<file path="src/rtl/fp_alu_ctrl.sv">
// fp_alu_ctrl: sequential front-end for the combinational FP_ALU.
// Takes one operation at a time over a valid/ready request port and holds the operands on
// the ALU for LATENCY cycles. It then captures the result and flags, presents them on a
// valid/ready response port, and keeps sticky FCSR flags and the compare condition bits.
// Flag order everywhere: {SNaN, QNaN, div_by_zero, inexact, underflow, overflow}.

module fp_alu_ctrl #(
    parameter int unsigned LATENCY = 1,  // legal range 1..15
    parameter int unsigned TAG_W   = 5
) (
    input  logic             clk,
    input  logic             rst_n,

    // Request from the issue stage
    input  logic             req_valid,
    output logic             req_ready,
    input  logic [2:0]       req_func,
    input  logic [31:0]      req_a,
    input  logic [31:0]      req_b,
    input  logic [TAG_W-1:0] req_tag,

    // Combinational FP_ALU
    output logic [31:0]      alu_num1,
    output logic [31:0]      alu_num2,
    output logic [2:0]       alu_func,
    input  logic [31:0]      alu_result,
    input  logic [5:0]       alu_flags,

    // Response to the consumer
    output logic             rsp_valid,
    input  logic             rsp_ready,
    output logic [31:0]      rsp_result,
    output logic [5:0]       rsp_flags,
    output logic [TAG_W-1:0] rsp_tag,
    output logic             rsp_illegal,

    // Exceptions and status
    input  logic [5:0]       trap_en,
    output logic             exc_trap,
    output logic [5:0]       fcsr_flags,
    input  logic             fcsr_clr,
    output logic [2:0]       cc
);

    localparam logic [2:0] FuncCmp     = 3'b100;
    localparam logic [2:0] FuncIllegal = 3'b111;

    // Out-of-range LATENCY is clamped so the 4-bit settle counter can never wrap.
    localparam int unsigned LatClamped = (LATENCY < 1)  ? 1  :
                                         (LATENCY > 15) ? 15 : LATENCY;
    localparam logic [3:0]  CntLoad    = 4'(LatClamped - 1);

    typedef enum logic [1:0] {
        StIdle,
        StExec,
        StResp
    } state_e;

    state_e           state_q;
    logic [3:0]       cnt_q;

    // Operand registers; these drive the ALU directly and only change on acceptance.
    logic [31:0]      num1_q;
    logic [31:0]      num2_q;
    logic [2:0]       func_q;
    logic [TAG_W-1:0] tag_q;

    // Registered handshake and response outputs
    logic             req_ready_q;
    logic             rsp_valid_q;
    logic [31:0]      rsp_result_q;
    logic [5:0]       rsp_flags_q;
    logic [TAG_W-1:0] rsp_tag_q;
    logic             rsp_illegal_q;

    // Architectural status
    logic [5:0]       fcsr_q;
    logic [2:0]       cc_q;

    // Capture-side values
    logic             is_illegal;
    logic             capture;
    logic [31:0]      cap_result;
    logic [5:0]       cap_flags;

    // Decode what would be captured this cycle; illegal ops mask the ALU outputs entirely.
    always_comb begin
        is_illegal = (func_q == FuncIllegal);
        capture    = (state_q == StExec) && (cnt_q == 4'd0);
        cap_result = is_illegal ? 32'd0 : alu_result;
        cap_flags  = is_illegal ? 6'd0  : alu_flags;
    end

    // Controller FSM with registered handshake, operand and response outputs.
    always_ff @(posedge clk or negedge rst_n) begin
        if (!rst_n) begin
            state_q       <= StIdle;
            cnt_q         <= 4'd0;
            num1_q        <= 32'd0;
            num2_q        <= 32'd0;
            func_q        <= 3'd0;
            tag_q         <= '0;
            req_ready_q   <= 1'b1;
            rsp_valid_q   <= 1'b0;
            rsp_result_q  <= 32'd0;
            rsp_flags_q   <= 6'd0;
            rsp_tag_q     <= '0;
            rsp_illegal_q <= 1'b0;
            cc_q          <= 3'd0;
        end else begin
            unique case (state_q)
                StIdle: begin
                    if (req_valid && req_ready_q) begin
                        num1_q      <= req_a;
                        num2_q      <= req_b;
                        func_q      <= req_func;
                        tag_q       <= req_tag;
                        cnt_q       <= CntLoad;
                        req_ready_q <= 1'b0;
                        state_q     <= StExec;
                    end
                end
                StExec: begin
                    if (cnt_q != 4'd0) begin
                        cnt_q <= cnt_q - 4'd1;
                    end else begin
                        rsp_result_q  <= cap_result;
                        rsp_flags_q   <= cap_flags;
                        rsp_tag_q     <= tag_q;
                        rsp_illegal_q <= is_illegal;
                        // ALU encodes compare outcome one-hot in result[2:0] as {lt, eq, gt}.
                        if (func_q == FuncCmp) begin
                            cc_q <= alu_result[2:0];
                        end
                        rsp_valid_q   <= 1'b1;
                        state_q       <= StResp;
                    end
                end
                StResp: begin
                    if (rsp_ready) begin
                        rsp_valid_q <= 1'b0;
                        req_ready_q <= 1'b1;
                        state_q     <= StIdle;
                    end
                end
                default: begin
                    rsp_valid_q <= 1'b0;
                    req_ready_q <= 1'b1;
                    state_q     <= StIdle;
                end
            endcase
        end
    end

    // Sticky flags: a clear on the capture edge wipes the old state before the new flags land.
    always_ff @(posedge clk or negedge rst_n) begin
        if (!rst_n) begin
            fcsr_q <= 6'd0;
        end else if (capture) begin
            fcsr_q <= (fcsr_clr ? 6'd0 : fcsr_q) | cap_flags;
        end else if (fcsr_clr) begin
            fcsr_q <= 6'd0;
        end
    end

    // Output wiring; only the trap is combinational, and only from registered signals.
    always_comb begin
        req_ready   = req_ready_q;
        alu_num1    = num1_q;
        alu_num2    = num2_q;
        alu_func    = func_q;
        rsp_valid   = rsp_valid_q;
        rsp_result  = rsp_result_q;
        rsp_flags   = rsp_flags_q;
        rsp_tag     = rsp_tag_q;
        rsp_illegal = rsp_illegal_q;
        fcsr_flags  = fcsr_q;
        cc          = cc_q;
        exc_trap    = rsp_valid_q && |(rsp_flags_q & trap_en);
    end

`ifndef SYNTHESIS
    // A stalled response must not move.
    a_rsp_hold: assert property (@(posedge clk) disable iff (!rst_n)
        rsp_valid_q && !rsp_ready |=> rsp_valid_q && $stable(rsp_result_q) &&
            $stable(rsp_flags_q) && $stable(rsp_tag_q) && $stable(rsp_illegal_q));

    // Never accepting and responding at the same time.
    a_ready_excl: assert property (@(posedge clk) disable iff (!rst_n)
        !(req_ready_q && rsp_valid_q));

    // Operands stay put on the ALU for the whole settle window.
    a_alu_stable: assert property (@(posedge clk) disable iff (!rst_n)
        state_q == StExec |=> state_q != StExec ||
            ($stable(num1_q) && $stable(num2_q) && $stable(func_q)));

    a_trap_valid: assert property (@(posedge clk) disable iff (!rst_n)
        exc_trap |-> rsp_valid_q);
`endif

endmodule

</file>
<file path="config.mk">
export PLATFORM = ihp-sg13g2
export DESIGN_NAME = fp_alu_ctrl
export DESIGN_NICKNAME = d
export VERILOG_FILES = /design/src/rtl/fp_alu_ctrl.sv
export SDC_FILE = /design/constraint.sdc
export NUM_CORES = 1
export LEC_CHECK = 0
export BUFFER_PORTS_ARGS = -buffer_cell sg13g2_buf_4
export CAP_MARGIN = 15
export CORE_UTILIZATION = 45
export DETAILED_ROUTE_END_ITERATION = 8
export HOLD_SLACK_MARGIN = 0.15
export PLACE_DENSITY_LB_ADDON = 0.12
export SYNTH_ARGS = -nofsm -noshare
export SYNTH_HDL_FRONTEND = slang
export SYNTH_SLANG_ARGS = --single-unit
</file>
<file path="constraint.sdc">
create_clock -name clk -period 1.4 [get_ports clk]
set_clock_uncertainty 0.15 [all_clocks]
set_input_delay 0.42 -clock clk [delete_from_list [all_inputs] [get_ports clk]]
set_output_delay 0.42 -clock clk [all_outputs]
set_load 0.01 [all_outputs]
</file>
==> results of run 1 <==
state kept, by name, indices dropped and copies added, names as in the netlist:
register and count:
tag_q 5, alu_func 3, cc 3, req_ready 1, rsp_valid 1, fcsr_flags 6, rsp_result 32, rsp_flags 6
cnt_q 4, alu_num1 32, state_q 2, alu_num2 32, rsp_tag 5, rsp_illegal 1
where the power goes:
group	internal [mW]	switching, mW	total, mW
clock	3.39	1.37	4.76
sequential	7.50	0.706	8.20
combinational	2.56	1.49	4.05
total	13.4	3.56	17.0
worst max-delay path: stages, from the launching register on:
cell,delay (ns)
dfrbpq_2,0.18
a22oi_1,0.12
nand3_1,0.09
and2_1,0.11
buf_4,0.09
cells in the final DEF (no fill, tap or decap):
cell type | netlist | final
buf_4 | 1 | 246
dfrbpq_1 | 133 | 129
dlygate4sd3_1 | 0 | 114
mux2_1 | 75 | 75
inv_1 | 49 | 54
o21ai_1 | 50 | 50
buf_8 | 3 | 49
nand3_1 | 43 | 43
buf_1 | 6 | 29
buf_2 | 13 | 21
buf_16 | 0 | 16
mux2_2 | 5 | 5
a22oi_1 | 4 | 4
dfrbpq_2 | 0 | 4
and2_1 | 3 | 3
nor2_1 | 3 | 3
nand2_1 | 3 | 3
or2_1 | 3 | 3
nor4_2 | 2 | 2
nor3_1 | 2 | 2
nand3b_1 | 2 | 2
nor2b_2 | 1 | 1
and3_1 | 1 | 1
nand2_2 | 1 | 1
nand4_1 | 1 | 1
a21oi_1 | 1 | 1
a21o_1 | 1 | 1
layout make-up:
cell class	instances	share of cell area, %
sequential	133	38.07
timing repair buffer	426	36.25
multi-input combinational	201	15.19
clock buffer	49	8.779
inverter	49	1.557
clock inverter	5	0.1588
timing repair:
action,in CTS,in global routing
pin swaps,2,5
setup buffers,2,4
gates resized for setup,2,9
hold buffers,114,0
setup endpoints to repair,1,46
hold endpoints to repair,122,0
metal layers:
| layer | vias to the layer above | wire (µm) | track usage [%] |
|---|---|---|---|
| Metal4 | 0 | 267 | 0.1093 |
| Metal3 | 44 | 11080 | 15.96 |
| Metal1 | 2418 | - | - |
| Metal5 | - | 0 | 0 |
| Metal2 | 2145 | 14510 | 27.35 |
Yosys cell counts:
library cell | count | area, µm²
a21o_1 | 1 | 12.70
a21oi_1 | 1 | 9.072
a22oi_1 | 4 | 43.39
and2_1 | 3 | 27.22
and3_1 | 1 | 12.70
buf_1 | 6 | 43.55
buf_2 | 13 | 117.9
buf_4 | 1 | 14.52
buf_8 | 3 | 70.76
dfrbpq_1 | 133 | 6516
inv_1 | 49 | 266.7
mux2_1 | 75 | 1361
mux2_2 | 5 | 99.79
nand2_1 | 3 | 21.77
nand2_2 | 1 | 10.89
nand3_1 | 43 | 390.1
nand3b_1 | 2 | 25.40
nand4_1 | 1 | 10.89
nor2_1 | 3 | 21.77
nor2b_2 | 1 | 12.70
nor3_1 | 2 | 18.14
nor4_2 | 2 | 43.55
o21ai_1 | 50 | 453.6
or2_1 | 3 | 27.22
logic make-up after synthesis:
| group | share of synthesized area [%] |
|---|---|
| flip-flops | 67.65 |
| AO/OA/AOI/OAI | 5.387 |
| buffers and inverters | 5.332 |
| AND/OR/NAND/NOR | 6.462 |
| multiplexers | 15.17 |
how the worst max path moves through the flow:
| stage | from | end | slack, ns | depth (start not counted) |
|---|---|---|---|---|
| 4_1_cts | rsp_flags[2] | exc_trap | -0.11 | 4 |
| 3_3_place_gp | trap_en[1] | exc_trap | 0.004 | 5 |
| 2_1_floorplan | req_valid | alu_num2[10] | 0.11 | 5 |
| 5_1_grt | rsp_flags[2] | exc_trap | -0.17 | 4 |
| 3_5_place_dp | trap_en[2] | exc_trap | -0.02 | 5 |
| 6_report | rsp_flags[5] | exc_trap | -0.13 | 4 |
==> impl_metrics.py, run 1 <==
metrics = {
    "cts": {
        "cts_buffers": 49,
        "clock_path_buffers": 3,
        "cts_sinks": 133,
        "cts_tree": "built",
        "cts_root_buf": "buf_8",
        "path_clk_slew_ns": 0.02,
        "htreeDepth": 5,
        "insertion_delay_ns": 0.36,
    },
    "grt": {
        "grt_max_degree": 17,
        "grt-ovfl-total": 0,
        "antenna_found_initial": 0,
        "grt_usage_pct": 10.52,
        "grt_pass1_wl_mm": 38.96,
        "grt_pass1_vias": 5202,
    },
    "placed_design": {
        "dpl-instance-area_mm2": 0.01364,
        "portBuffers": 243,
        "dp_cells": 689,
        "dp_hpwl_mm": 18.16,
        "gp_congestion": 0.5755,
        "preCtsSetupSlack_ns": -0.01668,
    },
    "route": {
        "routed_wl_mm": 25.85,
        "drc": 0,
        "final_antenna_net_count": 0,
        "firstDrtPassIters": 4,
        "drt_iter0_drc": 205,
        "wire_per_inst_um": 29.96,
        "via_count": 4607,
        "via_per_inst": 5.338,
    },
    "setup_path": {
        "end_kind": "output port",
        "critPathMaxFanout": 2,
        "reg2reg_from": "cnt_q[1]",
        "start_kind": "register",
        "cp.arrival_ns": 0.96,
        "crit_type": "register to output port",
        "reg2reg_slack_ns": 0.05,
        "worstPathRequired_ns": 0.83,
        "r2r-end": "cc[2]",
        "r2r_cells": 6,
    },
    "power_and_ir_drop": {
        "p_leak_nw": 468.3,
        "ir_worst_vdd_v": 0.01004,
        "power_mw": 17.01,
        "p_per_area_mw_per_mm2": 992.8,
    },
    "layout": {
        "drive_above_1_share_pct": 39.98,
        "instances_no_fill": 863,
        "final_util_pct": 81.74,
        "num_antenna_cells": 0,
        "multi_input_area_mm2": 0.002602,
        "register_area_mm2": 0.006523,
        "final_nets": 981,
        "finalInstanceArea_mm2": 0.01713,
        "nFillCells": 643,
        "synthToLayoutAreaGrowth_pct": 77.90,
    },
    "hold_path": {
        "hold_path_startpoint": "fcsr_flags[4]",
        "hold_depth": 2,
        "holdPathEnd": "fcsr_flags[4]",
        "hold_class": "register to register",
    },
    "synth": {
        "netlist_instances": 406,
        "yosys_warnings": 1,
        "synthesis.nets": 527,
        "syn-cell-area_mm2": 0.009631,
        "seq_area_frac_synth_pct": 67.65,
        "syn_area_per_cell_um2": 23.72,
        "synthDistinctLibCells": 24,
        "ys_seq_elements": 133,
    },
    "run_status": {
        "outcome": "finished with violations",
        "failed_checks": "max-fanout violations, negative setup slack",
    },
    "sta": {
        "rsz0062_at_grt": "yes",
        "setup_slack_ns": -0.1289,
        "tightest_slew_ns": 0.2166,
        "holdWs_ns": 0.1474,
        "fmax_mhz": 654.0,
        "min_period_ns": 1.529,
        "hold_viol": 0,
        "maxSlewViolCount": 0,
        "drv_fanout": 1,
        "relSlewSlack_pct": 91.36,
        "setup_tns_ns": -0.1289,
        "period_share_pct": 109.2,
        "finalSetupViolCount": 1,
    },
    "job": {
        "drv_cap": 0,
    },
    "die": {
        "die_area_mm2": 0.03287,
        "die_h_um": 181.3,
        "initial_utilization_pct": 45.95,
        "ios": 244,
        "tap_cells": 0,
        "fp.dieW_um": 181.3,
        "core-area_mm2": 0.02096,
        "fp-row-count": 38,
    },
}
No activity file was read; power rests on OpenSTA's default activity.
==> run 2, diff against run 1 <==
--- a/config.mk
+++ b/config.mk
@@ -7,7 +7,9 @@
 export LEC_CHECK = 0
 export BUFFER_PORTS_ARGS = -buffer_cell sg13g2_buf_4
 export CAP_MARGIN = 15
-export CORE_UTILIZATION = 45
+export CELL_PAD_IN_SITES_DETAIL_PLACEMENT = 1
+export CELL_PAD_IN_SITES_GLOBAL_PLACEMENT = 1
+export CORE_UTILIZATION = 39
 export DETAILED_ROUTE_END_ITERATION = 8
 export HOLD_SLACK_MARGIN = 0.15
 export PLACE_DENSITY_LB_ADDON = 0.12
==> impl_metrics.py, run 2 (synthesized netlist as in run 1, its figures left out) <==
metrics = {
    "run_status": {
        "outcome": "finished with violations",
        "failed_checks": "max-fanout violations, negative setup slack",
    },
    "sta": {
        "hold_viol": 0,
        "setup_slack_ns": -0.07325,
        "drv_fanout": 1,
        "period_share_pct": 105.2,
        "finalSetupViolCount": 1,
        "maxSlewViolCount": 0,
        "relSlewSlack_pct": 89.89,
        "rsz0062_at_grt": "yes",
        "tightest_slew_ns": 0.2536,
        "min_period_ns": 1.473,
        "fmax_mhz": 678.8,
    },
    "die": {
        "die_area_mm2": 0.03692,
        "core-area_mm2": 0.02425,
        "die_h_um": 192.1,
        "initial_utilization_pct": 39.71,
        "tap_cells": 0,
        "fp-row-count": 41,
        "fp.dieW_um": 192.1,
        "ios": 244,
    },
    "setup_path": {
        "cp.arrival_ns": 0.90,
        "worstPathRequired_ns": 0.83,
        "crit_chain": "a22oi_1 > nand3_1 > and2_1 > buf_4",
        "crit_family": "flip-flops",
        "path_buf_inv": 1,
        "critPathMaxFanout": 3,
        "cp_slowest_cell": "dfrbpq_1",
        "start_kind": "register",
        "end_kind": "output port",
        "crit_type": "register to output port",
        "max_stage_delay_ns": 0.19,
    },
    "hold_path": {
        "hold_class": "register to register",
    },
    "route": {
        "drc": 0,
        "wl_metal4_um": 335,
        "dr.max_layer_used": "Metal4",
        "drt_iter0_drc": 248,
        "via_count": 4859,
        "wire_per_inst_um": 35.15,
        "routed_wl_mm": 30.86,
        "via_per_inst": 5.534,
        "firstDrtPassIters": 4,
        "metal3_length_mm": 12.61,
        "final_antenna_net_count": 0,
        "wl_metal2_mm": 17.91,
    },
    "layout": {
        "synthToLayoutAreaGrowth_pct": 79.39,
        "final_nets": 996,
        "layout_common_cells": "249 x buf_4, 126 x dfrbpq_1, 116 x dlygate4sd3_1",
        "instances_no_fill": 878,
        "final_common_cell": "buf_4",
        "num_antenna_cells": 0,
        "final_util_pct": 71.24,
        "finalInstanceArea_mm2": 0.01728,
        "drive_above_1_share_pct": 39.29,
    },
    "grt": {
        "grt-ovfl-total": 0,
        "grt_pass1_vias": 5455,
        "grt_pass1_wl_mm": 45.20,
        "antenna_found_initial": 0,
        "grt_usage_pct": 11.12,
        "grt_max_degree": 17,
    },
    "placed_design": {
        "preCtsSetupSlack_ns": -0.04699,
        "dp_hpwl_mm": 19.50,
        "dpl-instance-area_mm2": 0.01378,
        "gp_congestion": 0.5607,
        "portBuffers": 243,
        "dp_cells": 703,
    },
    "cts": {
        "clock_path_buffers": 3,
        "cts_tree": "built",
        "path_clk_slew_ns": 0.03,
        "cts_root_buf": "buf_8",
        "htreeDepth": 5,
        "insertion_delay_ns": 0.37,
        "cts_sinks": 133,
        "cts_buffers": 49,
    },
    "power_and_ir_drop": {
        "ir_worst_vdd_v": 0.01645,
        "p_leak_nw": 554.2,
        "power_mw": 17.30,
        "p_per_area_mw_per_mm2": 1002,
    },
    "job": {
        "drv_cap": 0,
    },
}
[run 2: cell count changes in the layout (fill, tap and decap cells not counted), sizes merged]
| cell | delta |
|---|---|
| dlygate4sd3 | +2 |
| buf | +13 |
[run 2: final timing paths]
kind,start,slack (ns),depth (start not counted),end
max reg2reg,cnt_q[0],0.05,7,fcsr_flags[5]
min,fcsr_flags[4],0.15,2,fcsr_flags[4]
max in group asynchronous,rst_n,0.23,4,rsp_result[1]
max,rsp_flags[4],-0.07,4,exc_trap
min in group asynchronous,rst_n,0.49,2,tag_q[2]
min reg2reg,fcsr_flags[4],0.15,2,fcsr_flags[4]
[run 2: per-stage QoR]
step	hold slack [ns]	setup TNS, ns
floorplan	0.1276	0
CTS	0.1529	-0.07851
finish	0.1539	-0.07325
detailed placement	0.1330	-0.8746
global route	0.1626	-0.1582
global placement	0.1298	-0.2325
[run 2: worst register-to-register path, delay by kind of cell, from the launching register on]
kind / cells / stage delay (ns)
and+or+nand+nor: 3 / 0.47
buffers and inverters: 3 / 0.26
DFF: 1 / 0.21
AOI/OAI and AO/OA: 1 / 0.11
[run 2: report_power, final]
part | switching (mW) | internal, mW | total [mW]
Clock | 1.47 | 3.39 | 4.87
Combinational | 1.61 | 2.58 | 4.18
Sequential | 0.753 | 7.50 | 8.25
Total | 3.83 | 13.5 | 17.3
[run 2: cell type report]
type / instances / area [µm²]
timing repair buffer: 441 / 6347
sequential: 133 / 6528
fill: 1278 / 6975
clock inverter: 5 / 27.22
clock buffer: 49 / 1504
inverter: 49 / 266.7
multi-input combinational: 201 / 2604
[run 2: what timing repair did]
action                                 CTS  global route
endpoints found under the hold margin  125             0
gates resized for setup                  5             8
setup endpoints to repair                4            25
hold buffers                           116             0
gates cloned                             0             0
setup buffers                            0             5
pin swaps                                2             6
[run 2: per-layer routing]
layer   up-vias  global-route usage, %
Metal4        0                0.03625
Metal1     2437                      -
Metal2     2371                  29.89
Metal3       51                  16.03
Metal5        -                      0
==> run 3, diff against run 2 <==
--- a/config.mk
+++ b/config.mk
@@ -9,10 +9,12 @@
 export CAP_MARGIN = 15
 export CELL_PAD_IN_SITES_DETAIL_PLACEMENT = 1
 export CELL_PAD_IN_SITES_GLOBAL_PLACEMENT = 1
-export CORE_UTILIZATION = 39
+export CORE_UTILIZATION = 40
+export CTS_BUF_LIST = sg13g2_buf_8
 export DETAILED_ROUTE_END_ITERATION = 8
 export HOLD_SLACK_MARGIN = 0.15
 export PLACE_DENSITY_LB_ADDON = 0.12
+export SKIP_CTS_REPAIR_TIMING = 1
 export SYNTH_ARGS = -nofsm -noshare
 export SYNTH_HDL_FRONTEND = slang
 export SYNTH_SLANG_ARGS = --single-unit
==> impl_metrics.py, run 3 (synthesized netlist as in run 1, its figures left out) <==
metrics = {
    "run_status": {
        "outcome": "finished with violations",
        "failed_checks": "max-fanout violations, negative setup slack",
    },
    "placed_design": {
        "gp_congestion": 0.5983,
        "preCtsSetupSlack_ns": -0.01707,
        "dp_cells": 691,
        "portBuffers": 243,
        "dpl-instance-area_mm2": 0.01382,
        "dp_hpwl_mm": 19.60,
    },
    "route": {
        "metal3_length_mm": 12.00,
        "drc": 0,
        "final_antenna_net_count": 0,
        "via_count": 4728,
        "wire_per_inst_um": 35.43,
        "wl_metal4_um": 502,
        "routed_wl_mm": 29.98,
        "wl_metal2_mm": 17.48,
        "firstDrtPassIters": 4,
        "drt_iter0_drc": 242,
        "via_per_inst": 5.589,
    },
    "job": {
        "drv_cap": 0,
    },
    "die": {
        "ios": 244,
        "tap_cells": 0,
        "die_area_mm2": 0.03616,
        "core-area_mm2": 0.02337,
        "fp.dieW_um": 190.2,
        "die_h_um": 190.2,
        "fp-row-count": 40,
        "initial_utilization_pct": 41.21,
    },
    "cts": {
        "insertion_delay_ns": 0.30,
        "cts_buffers": 49,
        "cts_root_buf": "buf_8",
        "path_clk_slew_ns": 0.03,
        "cts_sinks": 133,
        "htreeDepth": 5,
        "clock_path_buffers": 3,
        "cts_tree": "built",
    },
    "grt": {
        "metal3_usage_pct": 14.11,
        "grt_max_degree": 17,
        "grt_usage_pct": 8.932,
        "use_metal2_pct": 22.53,
        "top_usage_layer": "Metal2",
        "grt-ovfl-total": 0,
        "grt_pass1_wl_mm": 35.63,
        "gr-usage-metal4_pct": 0,
        "antenna_found_initial": 0,
        "grt_pass1_vias": 4617,
    },
    "setup_path": {
        "worstPathRequired_ns": 0.83,
        "max_stage_delay_ns": 0.20,
        "cp_slowest_cell": "dfrbpq_2",
        "crit_family": "flip-flops",
        "critPathMaxFanout": 3,
        "path_buf_inv": 1,
        "cp.arrival_ns": 0.84,
        "start_kind": "register",
        "end_kind": "output port",
        "crit_type": "register to output port",
        "crit_chain": "a22oi_1 > nand3_1 > and2_1 > buf_4",
    },
    "sta": {
        "period_share_pct": 100.9,
        "tightest_slew_ns": 0.2514,
        "finalSetupViolCount": 1,
        "drv_fanout": 1,
        "rsz0062_at_grt": "yes",
        "hold_viol": 0,
        "min_period_ns": 1.413,
        "relSlewSlack_pct": 89.97,
        "maxSlewViolCount": 0,
        "setup_slack_ns": -0.01263,
        "fmax_mhz": 707.9,
    },
    "layout": {
        "finalInstanceArea_mm2": 0.01667,
        "num_antenna_cells": 0,
        "nFillCells": 1235,
        "final_common_cell": "buf_4",
        "synthToLayoutAreaGrowth_pct": 73.04,
        "instances_no_fill": 846,
        "final_util_pct": 71.31,
        "final_nets": 964,
        "drive_above_1_share_pct": 40.66,
        "layout_common_cells": "246 x buf_4, 128 x dfrbpq_1, 101 x dlygate4sd3_1",
    },
    "power_and_ir_drop": {
        "p_per_area_mw_per_mm2": 972.6,
        "ir_worst_vdd_v": 0.01096,
        "p_leak_nw": 527.7,
    },
    "hold_path": {
        "hold_class": "register to register",
    },
}
[run 3: cell type report]
cell class                 count  area (µm²)  area share, %
sequential                   133        6525          39.15
inverter                      49       266.7          1.600
timing repair buffer         409        6089          36.54
clock inverter                 5       27.22         0.1633
clock buffer                  49        1156          6.935
multi-input combinational    201        2602          15.61
[run 3: per-layer routing]
metal   vias up  part of all wire (%)
Metal1     2375                     -
Metal3       56                    40
Metal4        0                   1.7
Metal5        -                     0
Metal2     2297                    58
[run 3: path summary, 6_finish.rpt]
check / from / endpoint / slack (ns) / cells after the start
min in group asynchronous: rst_n / alu_num2[26] / 0.19 / 1
max in group asynchronous: rst_n / rsp_tag[3] / 0.54 / 3
worst min register to register: rsp_illegal / rsp_illegal / 0.14 / 2
worst max-delay path: rsp_flags[0] / exc_trap / -0.01 / 4
worst min-delay path: rsp_illegal / rsp_illegal / 0.14 / 2
worst max register to register: cnt_q[0] / rsp_result[12] / 0.07 / 6
[run 3: report_power, final]
group | switching [mW] | total [mW] | internal [mW]
Clock | 1.29 | 3.85 | 2.57
Sequential | 0.759 | 8.26 | 7.50
Combinational | 1.56 | 4.10 | 2.53
Total | 3.61 | 16.2 | 12.6
[run 3: stage by stage]
step	total power [mW]	hold WS, ns	setup TNS [ns]
after detailed placement	12.04	0.1365	-0.01707
after global placement	11.92	0.1281	-0.001493
final	16.21	0.1376	-0.01263
after floorplan	9.304	0.1276	0
after CTS	15.89	0.1167	-0.04799
after global routing	16.82	0.1479	-0.2221
[run 3: worst reg2reg max path, stage by stage, from the launching register on]
cell and delay, ns:
dfrbpq_1 0.22, nor4_2 0.17, and2_1 0.15, buf_2 0.13
buf_1 0.17, nand3_1 0.12, o21ai_1 0.07
